## config.mk

```make
export PLATFORM = asap7
export DESIGN_NAME = fft_stage_sequencer
export DESIGN_NICKNAME = d
export VERILOG_FILES = /design/src/rtl/fft_stage_sequencer.sv
export SDC_FILE = /design/constraint.sdc
export NUM_CORES = 1
export LEC_CHECK = 0
export BUFFER_PORTS_ARGS = -buffer_cell BUFx2_ASAP7_75t_R
export CORE_MARGIN = 1.5
export CORE_UTILIZATION = 45
export CORNER = TC
export CTS_CLUSTER_SIZE = 28
export DETAILED_ROUTE_END_ITERATION = 7
export PLACE_DENSITY = 0.74
export SYNTH_ARGS = -nofsm -noshare
export SYNTH_HDL_FRONTEND = slang
export SYNTH_SLANG_ARGS = --single-unit
```

## constraint.sdc

```tcl
# times in ps, capacitances in fF
create_clock -name clk -period 370 [get_ports clk]
set_clock_uncertainty 20 [all_clocks]
set_input_delay 18.5 -clock clk [delete_from_list [all_inputs] [get_ports clk]]
set_output_delay 18.5 -clock clk [all_outputs]
set_load 2 [all_outputs]
```

## src/rtl/fft_stage_sequencer.sv

```systemverilog
// Stage sequencer for the in-place radix-2 FFT engine: trigger, issue and drain per stage.
// Optional FFT_SEQ_PERF_CNT_EN adds a saturating busy-cycle counter on o_cycle_count.
module fft_stage_sequencer #(
  parameter int unsigned MAX_INFLIGHT = 16
) (
  input  logic        clk,
  input  logic        i_resetn,
  input  logic        i_start,
  input  logic [2:0]  i_point_configuration,
  input  logic        i_hold,
  input  logic        i_abort,
  input  logic        i_dp_valid,
  output logic        o_working,
  output logic [2:0]  o_point_configuration,
  output logic        o_new_stage_trigger,
  output logic        o_issue_valid,
  output logic [2:0]  o_stage_idx,
  output logic        o_busy,
  output logic        o_done,
`ifdef FFT_SEQ_PERF_CNT_EN
  output logic        o_err,
  output logic [15:0] o_cycle_count
`else
  output logic        o_err
`endif
);

  typedef enum logic [2:0] {IDLE, TRIG, ISSUE, DRAIN, DONE} state_t;

  localparam logic [7:0] MAX_Q = 8'(MAX_INFLIGHT);

  state_t     state;
  logic [7:0] inflight;
  logic [7:0] bfly_cnt;
  logic [7:0] inflight_nxt;
  logic       spurious;
  logic       retire;
  logic       room;
  logic       last_stage;
  logic       start_ok;

  // Issue permission for next cycle looks at the post-edge inflight count so
  // the registered o_issue_valid can never push inflight past MAX_INFLIGHT.
  always_comb begin
    spurious     = i_dp_valid && (inflight == '0) && !o_issue_valid;
    retire       = i_dp_valid && !spurious;
    inflight_nxt = inflight;
    if (o_issue_valid && !retire)
      inflight_nxt = inflight + 8'd1;
    else if (!o_issue_valid && retire)
      inflight_nxt = inflight - 8'd1;
    room       = !i_hold && (inflight_nxt < MAX_Q);
    last_stage = (o_stage_idx == o_point_configuration + 3'd2);
    start_ok   = (state == IDLE) && i_start && (i_point_configuration <= 3'd5);
  end

  always_ff @(posedge clk or negedge i_resetn) begin
    if (!i_resetn) begin
      state                 <= IDLE;
      inflight              <= '0;
      bfly_cnt              <= '0;
      o_working             <= 1'b0;
      o_point_configuration <= '0;
      o_new_stage_trigger   <= 1'b0;
      o_issue_valid         <= 1'b0;
      o_stage_idx           <= '0;
      o_busy                <= 1'b0;
      o_done                <= 1'b0;
      o_err                 <= 1'b0;
    end else begin
      o_new_stage_trigger <= 1'b0;
      o_issue_valid       <= 1'b0;
      o_done              <= 1'b0;
      o_err               <= spurious;
      inflight            <= inflight_nxt;

      if (i_abort && (state != IDLE)) begin
        state       <= IDLE;
        inflight    <= '0;
        bfly_cnt    <= '0;
        o_stage_idx <= '0;
        o_working   <= 1'b0;
        o_busy      <= 1'b0;
      end else begin
        case (state)
          IDLE: begin
            if (start_ok) begin
              o_point_configuration <= i_point_configuration;
              o_stage_idx           <= '0;
              o_new_stage_trigger   <= 1'b1;
              o_working             <= 1'b1;
              o_busy                <= 1'b1;
              state                 <= TRIG;
            end else if (i_start) begin
              o_err <= 1'b1;
            end
          end
          TRIG: begin
            bfly_cnt      <= 8'd4 << o_point_configuration;
            o_issue_valid <= room;
            state         <= ISSUE;
          end
          ISSUE: begin
            if (o_issue_valid)
              bfly_cnt <= bfly_cnt - 8'd1;
            if (o_issue_valid && (bfly_cnt == 8'd1))
              state <= DRAIN;
            else
              o_issue_valid <= room;
          end
          DRAIN: begin
            if (inflight_nxt == '0) begin
              if (last_stage) begin
                o_working <= 1'b0;
                o_done    <= 1'b1;
                state     <= DONE;
              end else begin
                o_stage_idx         <= o_stage_idx + 3'd1;
                o_new_stage_trigger <= 1'b1;
                state               <= TRIG;
              end
            end
          end
          DONE: begin
            o_busy <= 1'b0;
            state  <= IDLE;
          end
          default: state <= IDLE;
        endcase
      end
    end
  end

`ifdef FFT_SEQ_PERF_CNT_EN
  always_ff @(posedge clk or negedge i_resetn) begin
    if (!i_resetn)
      o_cycle_count <= '0;
    else if (start_ok)
      o_cycle_count <= '0;
    else if ((state != IDLE) && (o_cycle_count != '1))
      o_cycle_count <= o_cycle_count + 16'd1;
  end
`endif

endmodule

```

# After elaboration in Yosys (flattened, before gate mapping)
# Index checks and enable logic that the tools add are counted.
[word_totals] register_bits=31 inputBits=9 output_inout_bits=12 word_cells=99
[op_classes] add_sub_neg=5 magnitude_cmp=2 n_eq_ne=12 shift=1 muxes=40 bitwise=1 reduce_logical=27
[op_table] operator="two-way mux 8 bit" n=5
[op_table] operator="two-way mux 3 bit" n=9
[op_table] operator="two-way mux 1 bit" n=19
[op_table] operator="zero test 8 bit" n=2
[op_table] operator="one-hot mux 8 bit (2 select lines)" n=1
[op_table] operator="subtractor 8 x 1 -> 8 bit, second input constant" n=2
[op_table] operator="!= test 3 bit, second input constant" n=5
[op_table] operator="one-hot mux 3 bit (4 select lines)" n=1
[op_table] operator="nonzero test 3 bit" n=4
[op_table] operator="logical AND 1 bit" n=10
[op_table] operator="adder 8 x 1 -> 8 bit, second input constant" n=1
[op_table] operator="== test 8 x 1 -> 1 bit, second input constant" n=1
[op_table] operator="< comparator 8 x 5 -> 1 bit, second input constant" n=1
[op_table] operator="one-hot mux 1 bit (2 select lines)" n=4
[op_table] operator="AND reduction 4 bit" n=2
[op_table] operator="left shift 3 x 3 -> 8 bit, first input constant" n=1
[op_table] operator="== test 3 x 2 -> 1 bit, second input constant" n=2
[op_table] operator="one-hot mux 3 bit (2 select lines)" n=1
[op_table] operator="AND reduction 3 bit" n=2
[op_table] operator="zero test 1 bit" n=4
[op_table] operator="AND reduction 2 bit" n=2
[op_table] operator="adder 3 x 1 -> 3 bit, second input constant" n=1
[op_table] operator="adder 3 x 2 -> 3 bit, second input constant" n=1
[op_table] operator="== test 3 x 1 -> 1 bit, second input constant" n=1
[op_table] operator="6 further kinds" n=6

# Logic depth before layout (Yosys ltp)
# Gate-level depths: netlist of the first run.
[depth] depth_word=13 mapped_depth=8

# Worst setup path before layout of the first run
# No wires, ideal clock.
[synth_timing] path_kind="register to register" startpoint="reg inflight[1]" endpoint="reg o_stage_idx[2]" arrival_time_ps=330.5 setup_slack_ps=-1.1 path_stages_with_launch=9 n_path_buf=1 path_cell_list="DFFASRHQNx1 > BUFx6f > OR4x2 > NOR3x1 > OA31x2 > AND5x2 > AND3x4 > AND5x2 > AO221x2"
[synth_via] elab_chain_cells=11 word_cells_on_any_way=15
[synth_lines] element="start: declaration" line="33" source="logic [7:0] inflight;"
[synth_lines] element="start signal: assignment" line="75" source="inflight <= inflight_nxt;"
[synth_lines] element="parallel branches: the longest is 7 deep, another holds subtractor 8 x 1 -> 8 bit"
[synth_lines] element="two-way mux 8 bit (*)" line="48" source="if (o_issue_valid && !retire)"
[synth_lines] element="zero test 8 bit (*)" line="112" source="if (inflight_nxt == '0) begin"
[synth_lines] element="!= test 3 bit (no source line) (*)"
[synth_lines] element="AND reduction 4 bit (no source line) (*)"
[synth_lines] element="end signal: assignment" line="118" source="o_stage_idx <= o_stage_idx + 3'd1;"
[synth_lines] element="end: declaration" line="17" source="output logic [2:0] o_stage_idx,"
# Every way passes the cells marked *.
# A chain may end at the register's enable or synchronous reset.

# Worst setup path in the final report of the first run
[layout_timing] startpoint="reg o_issue_valid" endpoint="reg o_stage_idx[2]"
[layout_via] elab_chain_cells=10 word_cells_on_any_way=12
[layout_lines] element="start: declaration" line="16" source="output logic o_issue_valid,"
[layout_lines] element="start signal: assignment" line="100" source="o_issue_valid <= room;"
[layout_lines] element="start signal: assignment" line="109" source="o_issue_valid <= room;"
[layout_lines] element="zero test 1 bit" line="45, 50"
[layout_lines] element="logical AND 1 bit" line="45" source="spurious = i_dp_valid && (inflight == '0) && !o_issue_valid;"
[layout_lines] element="zero test 1 bit" line="46" source="retire = i_dp_valid && !spurious;"
[layout_lines] element="logical AND 1 bit" line="46"
[layout_lines] element="logical AND 1 bit / zero test 1 bit (equally long branches)" line="50, 48"
[layout_lines] element="two-way mux 8 bit / logical AND 1 bit (equally long branches)" line="50, 48"
[layout_lines] element="two-way mux 8 bit (*)" line="48"
[layout_lines] element="zero test 8 bit (*)" line="112"
[layout_lines] element="!= test 3 bit (no source line) (*)"
[layout_lines] element="AND reduction 4 bit (no source line) (*)"
# Mark *: on every way between the ends. The rest lies on a longest branch, timed or not.

==> results of run 1 <==
## final cells by class
type                            instances  area, um2
Inverter                               31       1.36
Clock inverter                          1     0.0729
Multi-Input combinational cell        162       18.3
Clock buffer                            7      0.744
Timing Repair Buffer                   65       5.22
Tap cell                               60       1.75
Tie cell                               31       1.36
Sequential cell                        31       11.8
Fill cell                             374       27.2
## worst paths after layout
| check | from | to | slack (ps) | cells after the start |
|---|---|---|---|---|
| worst max register to register | o_issue_valid | o_stage_idx[2] | -1 | 9 |
| worst max-delay path | o_issue_valid | o_stage_idx[2] | -1 | 9 |
| max in group asynchronous | i_resetn | o_stage_idx[1] | 280 | 4 |
| worst min-delay path | i_start | o_err | 3 | 4 |
| worst min register to register | o_stage_idx[1] | o_stage_idx[1] | 45 | 1 |
| min in group asynchronous | i_resetn | o_point_configuration[0] | 11 | 4 |
## per-layer routing
metal,routed length (um),up-vias
M7,0,-
M6,0,0
M5,22,0
M4,53,19
M3,372,147
M2,243,1447
M1,-,980
## what timing repair did
item | CTS | global route
endpoints found under the setup margin | 1 | 2
setup buffers | 12 | 2
endpoints found under the hold margin | 38 | 1
hold buffers | 15 | 1
pin swaps | 5 | 7
resized for setup | 0 | 1
## per-stage QoR
step / TNS [ps] / utilization / cells / instance area (um2)
CTS: 0 / 0.592 / 385 / 40.1
detailed placement: 0 / 0.548 / 350 / 37.1
global placement: 0 / 0.548 / 350 / 37.1
floorplan: 0 / - / 263 / 33.4
global route: -5.04 / 0.598 / 388 / 40.6
finish: -1.35 / 0.598 / 388 / 40.6
## flip-flops by register name, summed over array words and instances (netlist names)
register	cells
o_point_configuration	3
o_done	1
o_busy	1
o_new_stage_trigger	1
o_err	1
bfly_cnt	8
o_working	1
inflight	8
o_stage_idx	3
o_issue_valid	1
state	3
## worst reg2reg max path: cells and delay by family (launching register included)
family | cells | stage delay [ps]
AOI/OAI and AO/OA | 2 | 51
DFF | 1 | 69
xor gates and xnor gates | 1 | 48
buffers and inverters | 2 | 49
and+or+nand+nor | 4 | 117
## cell usage after synthesis (all sizes together)
| cell | n |
|---|---|
| OA31 | 1 |
| AND2 | 14 |
| NOR3 | 2 |
| NAND2 | 12 |
| OA22 | 2 |
| AND5 | 4 |
| BUF | 8 |
| OA21 | 10 |
| OA211 | 2 |
| AO221 | 2 |
| AO33 | 2 |
| AOI21 | 6 |
| DFFASRHQN | 31 |
| AO21 | 21 |
| OAI22 | 1 |
| OR4 | 4 |
| OR2 | 4 |
| AO211 | 2 |
| XNOR2 | 6 |
| NAND3 | 2 |
| INV | 31 |
| AND3 | 15 |
| AND4 | 11 |
| TIEHI | 1 |
| AO22 | 7 |
| OR3 | 6 |
| AO32 | 4 |
| AOI22 | 1 |
| XOR2 | 4 |
| OAI21 | 5 |
| NOR2 | 12 |
## layout by cell type, fill, tap and decap left out, drive strengths merged, types with 4 or more instances in the layout
master	count
AND2	14
AND3	15
AND4	11
AND5	4
AO21	21
AO22	7
AO32	4
AOI21	6
BUF	72
DFFASRHQN	31
INV	32
NAND2	12
NOR2	12
OA21	10
OAI21	5
OR2	4
OR3	6
OR4	4
TIEHI	31
XNOR2	6
XOR2	4
## cells by family after synthesis
| group | synth area share |
|---|---|
| buffers and inverters | 0.0643 |
| xor gates and xnor gates | 0.0501 |
| and+or+nand+nor | 0.278 |
| AOI/OAI and AO/OA | 0.238 |
| other | 0.00137 |
| DFF | 0.367 |
## where the power goes
group          leakage (nW)  total [mW]  switching [mW]  internal (mW)
clock                 0.964      0.0709          0.0358         0.0351
combinational          24.0       0.443           0.211          0.232
sequential             4.78       0.164          0.0371          0.127
==> impl_summary.log, run 1 <==
[metrics] result of the run: finished with violations
[metrics] violations in the final reports: setup timing
[metrics] worst-skew pair later-pin latency: 52 ps
[metrics] IO Pins: 21
[metrics] CTS tree: built
[metrics] final number of max-transition violations: 0
[metrics] Slew HR: 0.547
[metrics] maximum VDD drop: 4070 uV
[metrics] number of CTS-inserted buffers: 5
[metrics] count of unresolved DRC violations after routing: 0
[metrics] type of the worst min-delay path: input port to register
[metrics] largest net degree at the start of global routing: 32
[metrics] H-tree depth: 2
[metrics] number of nets at the end of the flow: 336
[metrics] highest-delay cell along the critical path: DFFASRHQNx1_ASAP7_75t_R
[metrics] weighted congestion at the end of routability-driven global placement: 0.540
[metrics] die boundary height: 11.4 um
[metrics] detail-routed via count per cell: 6.68
[metrics] standard-cell row count: 30
[metrics] ranking of synthesized cells by area: DFFASRHQNx1_ASAP7_75t_R (37%), AO21x1_ASAP7_75t_R (5.7%), INVx1_ASAP7_75t_R (4.2%)
[metrics] Layout Area Growth over Synthesis: 26.8%
[metrics] crit-path max FO: 6
[metrics] power per unit of standard cell area: 16,700 nW/um2
[metrics] Pre-Repair DR Iteration Count: 3
[metrics] delay of the slowest critical-path stage: 69 ps
[metrics] CP cell instances: BUFx3, BUFx3, AND2x2, AND3x1, AO22x1, XOR2x2, AND3x4, AND5x2, AO221x2
[metrics] leading area contributor after synthesis: DFFASRHQNx1_ASAP7_75t_R
[metrics] setup repair after global routing missed its margin: true
[metrics] post-synthesis average cell area: 0.137 um2
[metrics] WP buf/inv: 2
[metrics] crit share post-route: 1.00
[metrics] Setup Viol. Count Final: 1
[metrics] number of global-route vias before repair: 2,371
[metrics] final WL: 692 um
[metrics] setup ws final: -1.35 ps
[metrics] first-pass GRT wire length: 1.12 mm
[metrics] sum of overflow across all layers after global routing: 0
[metrics] startpoint class of the critical path: register
[metrics] Place WS: 3.03 ps
[metrics] GRT M3 Usage: 0.137
[metrics] Initial Utilization: 0.472
[metrics] HPWL after detailed placement: 496 um
[metrics] critical path endpoint category: register
[metrics] Worst-Margin Slew: 145 ps
[metrics] total of warnings raised by yosys: 1
[metrics] M4 track demand over resource in global routing: 0.0149
[metrics] Most Crowded Layer GR: M3
[metrics] core footprint: 67.8 um2
[metrics] via count: 2,593
[metrics] All-Layer GR Usage: 0.0639
[metrics] Netlist cell types: 40
[metrics] Synth Instances: 233
[metrics] overall power consumption: between 600 and 700 uW
[metrics] family with the most delay on the worst path: simple AND/OR/NAND/NOR gates
[metrics] post-route minimum period: 371 ps
[metrics] critical path's most frequent cell: BUFx3_ASAP7_75t_R
[metrics] Max Freq: 2690 MHz
[metrics] maximum number of buffers from clock root to sink: 2
[metrics] initial drt markers: 74
[metrics] Seq/Total Area, Yosys: 0.367
[metrics] max-capacitance violation count: 0
[metrics] clock-pin slew of the registers on the worst-case setup and hold paths: ~34 ps
[metrics] Sink Count: 31
[metrics] Detail Route Antenna Nets: 0
[metrics] post-synthesis sequential element count: 31
[metrics] share of cells above drive strength 1: 0.393
[metrics] antenna cell count: 0
[metrics] Worst EP required: 384 ps
[metrics] worst hold margin: 2.86 ps
[metrics] DIE WIDTH: 11.4 um
[metrics] M2 Usage GRT: 0.137
[metrics] Synth top area share: 0.367
[metrics] Clk Tree Root Cell: BUFx2_ASAP7_75t_R
[metrics] Syn Std Cell Area: 32.0 um2
[metrics] critical path start-end classification: register to register
[metrics] endpoints failing hold: 0
[metrics] routed length per instance: 1.78 um
[metrics] Leak: 29.7 nW
[metrics] arrival time at the worst endpoint: 385 ps
[metrics] floorplan die area: 131 um2
[metrics] number of port buffers: 20
Power figures use the tool's default switching activity.
==> inputs of run 2 (changes only) <==
- GPL_TIMING_DRIVEN: not set -> 0
- PLACE_DENSITY: 0.74 -> 0.72
- clock period: 370 -> 430 ps (I/O delays scaled with it)
==> run 2 against run 1 <==
  * The flow now finishes without violations
  * Sequential share of layout area grew 1.8 points
  * Sequential power shrank 17%
  * Global-route usage shrank 0.67 points
  * Routed wire length shrank 12%
  * Clock power shrank 23%
  * Critical path type unchanged
  * Largest cell class unchanged
  * Largest power group unchanged
==> impl_summary.log, run 2 (synthesized netlist as in run 1, its figures left out) <==
[metrics] critical path endpoint category: register
[metrics] HPWL after detailed placement: 465 um
[metrics] Max Freq: 2550 MHz
[metrics] via count: 2,411
[metrics] maximum VDD drop: 2910 uV
[metrics] sum of overflow across all layers after global routing: 0
[metrics] final number of max-transition violations: 0
[metrics] placed instance count: 343
[metrics] standard-cell row count: 30
[metrics] setup repair after global routing missed its margin: false
[metrics] post-route minimum period: between 300 and 400 ps
[metrics] initial drt markers: 106
[metrics] critical path start-end classification: register to register
[metrics] power per unit of standard cell area: 14,000 nW/um2
[metrics] post-route design area: around 38 um2
[metrics] Pre-Repair DR Iteration Count: 4
[metrics] leading cell types in the layout, fill and taps excluded: BUFx2_ASAP7_75t_R (45), INVx1_ASAP7_75t_R (31), DFFASRHQNx1_ASAP7_75t_R (31), TIEHIx1_ASAP7_75t_R (31), AO21x1_ASAP7_75t_R (21)
[metrics] Worst-Margin Slew: 138 ps
[metrics] origin of the worst setup path: inflight[0]
[metrics] routed length per instance: 1.67 um
[metrics] crit share post-route: 0.914
[metrics] type of the worst min-delay path: input port to asynchronous set/reset pin
[metrics] Clk Tree Root Cell: BUFx2_ASAP7_75t_R
[metrics] detail-routed via count per cell: 6.61
[metrics] most common cell after layout, fill and taps aside: BUFx2_ASAP7_75t_R
[metrics] All-Layer GR Usage: 0.0572
[metrics] worst-skew pair later-pin latency: 51 ps
[metrics] aggregate negative setup slack: 0 ps
[metrics] max-capacitance violation count: 0
[metrics] floorplan die area: about 130 um2
[metrics] largest net degree at the start of global routing: 32
[metrics] number of port buffers: 20
[metrics] number of nets at the end of the flow: 313
[metrics] Setup Viol. Count Final: 0
[metrics] CTS tree: built
[metrics] Post-CTS Setup Repair Bufs: 0
[metrics] Leak: 25.9 nW
[metrics] Sink Count: 31
[metrics] H-tree depth: 2
[metrics] Detail Route Antenna Nets: 0
[metrics] maximum number of buffers from clock root to sink: 2
[metrics] antenna cell count: 0
[metrics] share of cells above drive strength 1: 0.344
[metrics] clock-pin slew of the registers on the worst-case setup and hold paths: 29 ps
[metrics] IO Pins: 21
[metrics] crit-path max FO: 10
[metrics] quantity of gates resized following cts: 0
[metrics] endpoints failing hold: 0
[metrics] number of global-route vias before repair: 2,188
[metrics] result of the run: finished clean
[metrics] count of unresolved DRC violations after routing: 0
[metrics] biggest regs: bfly_cnt x8, inflight x8
[metrics] die boundary height: about 11 um
[metrics] count of hold buffers inserted by post-cts repair: 14
[metrics] arrival time at the worst endpoint: 407 ps
[metrics] number of CTS-inserted buffers: 5
[metrics] DIE WIDTH: 11.4 um
[metrics] Slew HR: 0.570
[metrics] count of non-filler cells in the finished layout: about 370
[metrics] weighted congestion at the end of routability-driven global placement: between 0.5 and 0.6
[metrics] Initial Utilization: 0.472
[metrics] Worst EP required: ~440 ps
[metrics] core footprint: 67.8 um2
[metrics] startpoint class of the critical path: register
[metrics] r2r startpoint: inflight[0]
[metrics] Placed Instance Area: 36.5 um2
[metrics] final WL: roughly 600 um
[metrics] first-pass GRT wire length: 1.01 mm
[metrics] Layout Area Growth over Synthesis: 19.6%
-- run 2: critical path, stage by stage, from the launching register on --
cell,delay [ps]
DFFASRHQNx1_ASAP7_75t_R,67
BUFx3_ASAP7_75t_R,36
OR4x1_ASAP7_75t_R,52
NOR3x1_ASAP7_75t_R,19
OA31x2_ASAP7_75t_R,34
AND5x2_ASAP7_75t_R,52
AND3x4_ASAP7_75t_R,36
AND5x2_ASAP7_75t_R,36
AO221x2_ASAP7_75t_R,22
-- run 2: cell type report --
class	instances	area, um2
Buffer	8	0.700
Clock buffer	8	0.714
Fill cell	401	29.6
Inverter	31	1.36
Multi-Input combinational cell	162	18.1
Sequential cell	31	11.8
Tap cell	60	1.75
Tie cell	31	1.36
Timing Repair Buffer	34	2.48
-- run 2: worst paths after layout --
kind,to,cells past startpoint,slack [ps]
setup / recovery,o_stage_idx[2],8,37
hold / removal,o_working,3,0.06
setup reg to reg,o_stage_idx[2],8,37
hold reg to reg,o_stage_idx[1],1,45
max in group asynchronous,bfly_cnt[0],3,355
min in group clk,o_point_configuration[1],5,6
-- run 2: layer usage --
metal | GRT usage | vias up | wire [um]
M7 | 0 | - | 0
M6 | 0 | 0 | 0
M2 | 0.126 | 1343 | 234
M3 | 0.118 | 117 | 312
M5 | 0.0219 | 0 | 20
M4 | 0.0120 | 17 | 44
M1 | - | 934 | -
-- run 2: power by group --
group / leakage, nW / total (mW) / switching (mW) / internal, mW
clock: 0.784 / 0.0545 / 0.0284 / 0.0260
sequential: 4.78 / 0.136 / 0.0267 / 0.109
combinational: 20.4 / 0.344 / 0.172 / 0.172
-- run 2: metrics by stage --
| step | power, mW | worst slack (ps) | utilization | hold slack [ps] |
|---|---|---|---|---|
| after floorplan | 0.431 | 58.9 | - | -19.7 |
| after global placement | 0.472 | 43.6 | 0.538 | 26.3 |
| after detailed placement | 0.476 | 41.2 | 0.538 | 27.2 |
| after CTS | 0.537 | 38.7 | 0.564 | 0.289 |
| after global routing | 0.556 | 29.7 | 0.564 | 2.35 |
| final | 0.534 | 37.1 | 0.564 | 0.0591 |
==> inputs of run 3 (changes only) <==
- clock period: 430 -> 390 ps (I/O delays scaled with it)
==> run 3 against run 2 <==
  * Sequential cell count stayed put
  * Setup slack worse by 32 ps
  * Design area up 2.6%
  * Non-clock buffer count rose by 10
  * Die area unchanged
  * Final cell count increased by 2.7%
  * Sequential share of layout area down 0.77 points
  * Critical endpoint unchanged
  * Largest power group unchanged
  * Highest routed layer unchanged
==> impl_summary.log, run 3 (synthesized netlist as in run 1, its figures left out) <==
[metrics] critical path start-end classification: register to register
[metrics] clock-pin slew of the registers on the worst-case setup and hold paths: roughly 29 ps
[metrics] count of unresolved DRC violations after routing: 0
[metrics] leading cell types in the layout, fill and taps excluded: BUFx2_ASAP7_75t_R (46), INVx1_ASAP7_75t_R (31), DFFASRHQNx1_ASAP7_75t_R (31), TIEHIx1_ASAP7_75t_R (31), AO21x1_ASAP7_75t_R (21)
[metrics] Leak: 27.5 nW
[metrics] All-Layer GR Usage: 0.0576
[metrics] Sink Count: 31
[metrics] biggest regs: bfly_cnt x8, inflight x8
[metrics] core footprint: just under 70 um2
[metrics] type of the worst min-delay path: input port to register
[metrics] number of nets at the end of the flow: 323
[metrics] standard-cell row count: 30
[metrics] number of CTS-inserted buffers: 5
[metrics] power per unit of standard cell area: approximately 16,000 nW/um2
[metrics] crit share post-route: 0.986
[metrics] Place WS: 1.17 ps
[metrics] worst-skew pair later-pin latency: 51 ps
[metrics] Clk Tree Root Cell: BUFx2_ASAP7_75t_R
[metrics] CTS tree: built
[metrics] max-capacitance violation count: 0
[metrics] first-pass GRT wire length: 1.02 mm
[metrics] floorplan die area: 131 um2
[metrics] post-route design area: around 39 um2
[metrics] Layout Area Growth over Synthesis: 22.6%
[metrics] weighted congestion at the end of routability-driven global placement: 0.509
[metrics] initial drt markers: 93
[metrics] Worst-Margin Slew: 138 ps
[metrics] final WL: 620 um
[metrics] Placed Instance Area: 36.5 um2
[metrics] antenna cell count: 0
[metrics] detail-routed via count per cell: 6.49
[metrics] via count: about 2,400
[metrics] register-to-register setup slack: about 5.6 ps
[metrics] arrival time at the worst endpoint: between 300 and 400 ps
[metrics] number of global-route vias before repair: 2,219
[metrics] maximum number of buffers from clock root to sink: 2
[metrics] overall power consumption: between 600 and 700 uW
[metrics] Max Freq: 2600 MHz
[metrics] hold path start: i_point_configuration[2]
[metrics] maximum VDD drop: 3320 uV
[metrics] origin of the worst setup path: o_issue_valid
[metrics] worst hold margin: 4.39 ps
[metrics] endpoints failing hold: 0
[metrics] largest net degree at the start of global routing: 32
[metrics] HPWL after detailed placement: 465 um
[metrics] Initial Utilization: 0.472
[metrics] Pre-Repair DR Iteration Count: 2
[metrics] Setup Viol. Count Final: 0
[metrics] number of port buffers: 20
[metrics] share of cells above drive strength 1: 0.365
[metrics] setup ws final: roughly 5.6 ps
[metrics] r2r startpoint: o_issue_valid
[metrics] result of the run: finished clean
[metrics] Worst EP required: between 400 and 500 ps
[metrics] aggregate negative setup slack: 0 ps
[metrics] routed length per instance: 1.65 um
[metrics] final number of max-transition violations: 0
[metrics] Detail Route Antenna Nets: 0
[metrics] Slew HR: 0.570
[metrics] critical path endpoint category: register
[metrics] crit-path max FO: 9
[metrics] DIE WIDTH: 11.4 um
[metrics] sum of overflow across all layers after global routing: 0
[metrics] H-tree depth: 2
[metrics] most common cell after layout, fill and taps aside: BUFx2_ASAP7_75t_R
[metrics] die boundary height: 11.4 um
[metrics] startpoint class of the critical path: register
[metrics] post-route minimum period: 384 ps
[metrics] IO Pins: 21
[run 3: cell types whose count changed in the layout (fill, tap and decap cells not counted)]
cell / before / now
BUFx3_ASAP7_75t_R: 3 / 10
BUFx6f_ASAP7_75t_R: 1 / 3
BUFx2_ASAP7_75t_R: 45 / 46
[run 3: timing repair]
action,in CTS,in global routing
resized for setup,1,2
setup endpoints to repair,1,1
pin swaps,0,4
hold endpoints to repair,41,0
hold buffers,15,0
setup buffers,3,6
[run 3: path summary, 6_finish.rpt]
| path | to | cells after the start |
|---|---|---|
| max reg2reg | o_stage_idx[2] | 8 |
| min reg2reg | o_stage_idx[1] | 1 |
| min | o_point_configuration[1] | 5 |
| max in group asynchronous | bfly_cnt[0] | 4 |
| min in group asynchronous | o_stage_idx[0] | 4 |
| max | o_stage_idx[2] | 8 |
[run 3: cell type report]
| cell class | instances | area, um2 |
|---|---|---|
| Tie cell | 31 | 1.36 |
| Buffer | 8 | 0.816 |
| Tap cell | 60 | 1.75 |
| Fill cell | 399 | 28.6 |
| Inverter | 31 | 1.36 |
| Multi-Input combinational cell | 162 | 18.1 |
| Timing Repair Buffer | 44 | 3.34 |
| Sequential cell | 31 | 11.8 |
| Clock buffer | 8 | 0.714 |
[run 3: metrics by stage]
| step | utilization | cells |
|---|---|---|
| global route | 0.578 | 375 |
| floorplan | - | 263 |
| global placement | 0.538 | 343 |
| CTS | 0.569 | 369 |
| detailed placement | 0.538 | 343 |
| finish | 0.578 | 375 |
[run 3: critical path, cell delays in order, from the launching register on]
cell	delay [ps]
DFFASRHQNx1_ASAP7_75t_R	64
BUFx6f_ASAP7_75t_R	25
OR4x2_ASAP7_75t_R	61
NOR3x2_ASAP7_75t_R	22
AO211x2_ASAP7_75t_R	29
AND5x2_ASAP7_75t_R	51
AND3x4_ASAP7_75t_R	35
AND5x2_ASAP7_75t_R	36
AO221x2_ASAP7_75t_R	22
[run 3: per-layer routing]
layer | up-vias | wire, um | track usage
M1 | 955 | - | -
M2 | 1364 | 242 | 0.126
M3 | 98 | 321 | 0.120
M4 | 17 | 36 | 0.0120
M5 | 0 | 20 | 0.0219
M6 | 0 | 0 | 0
M7 | - | 0 | 0
[run 3: report_power, final]
part / switching, mW / total [mW] / internal [mW]
sequential: 0.0284 / 0.149 / 0.120
clock: 0.0313 / 0.0600 / 0.0287
combinational: 0.195 / 0.400 / 0.205
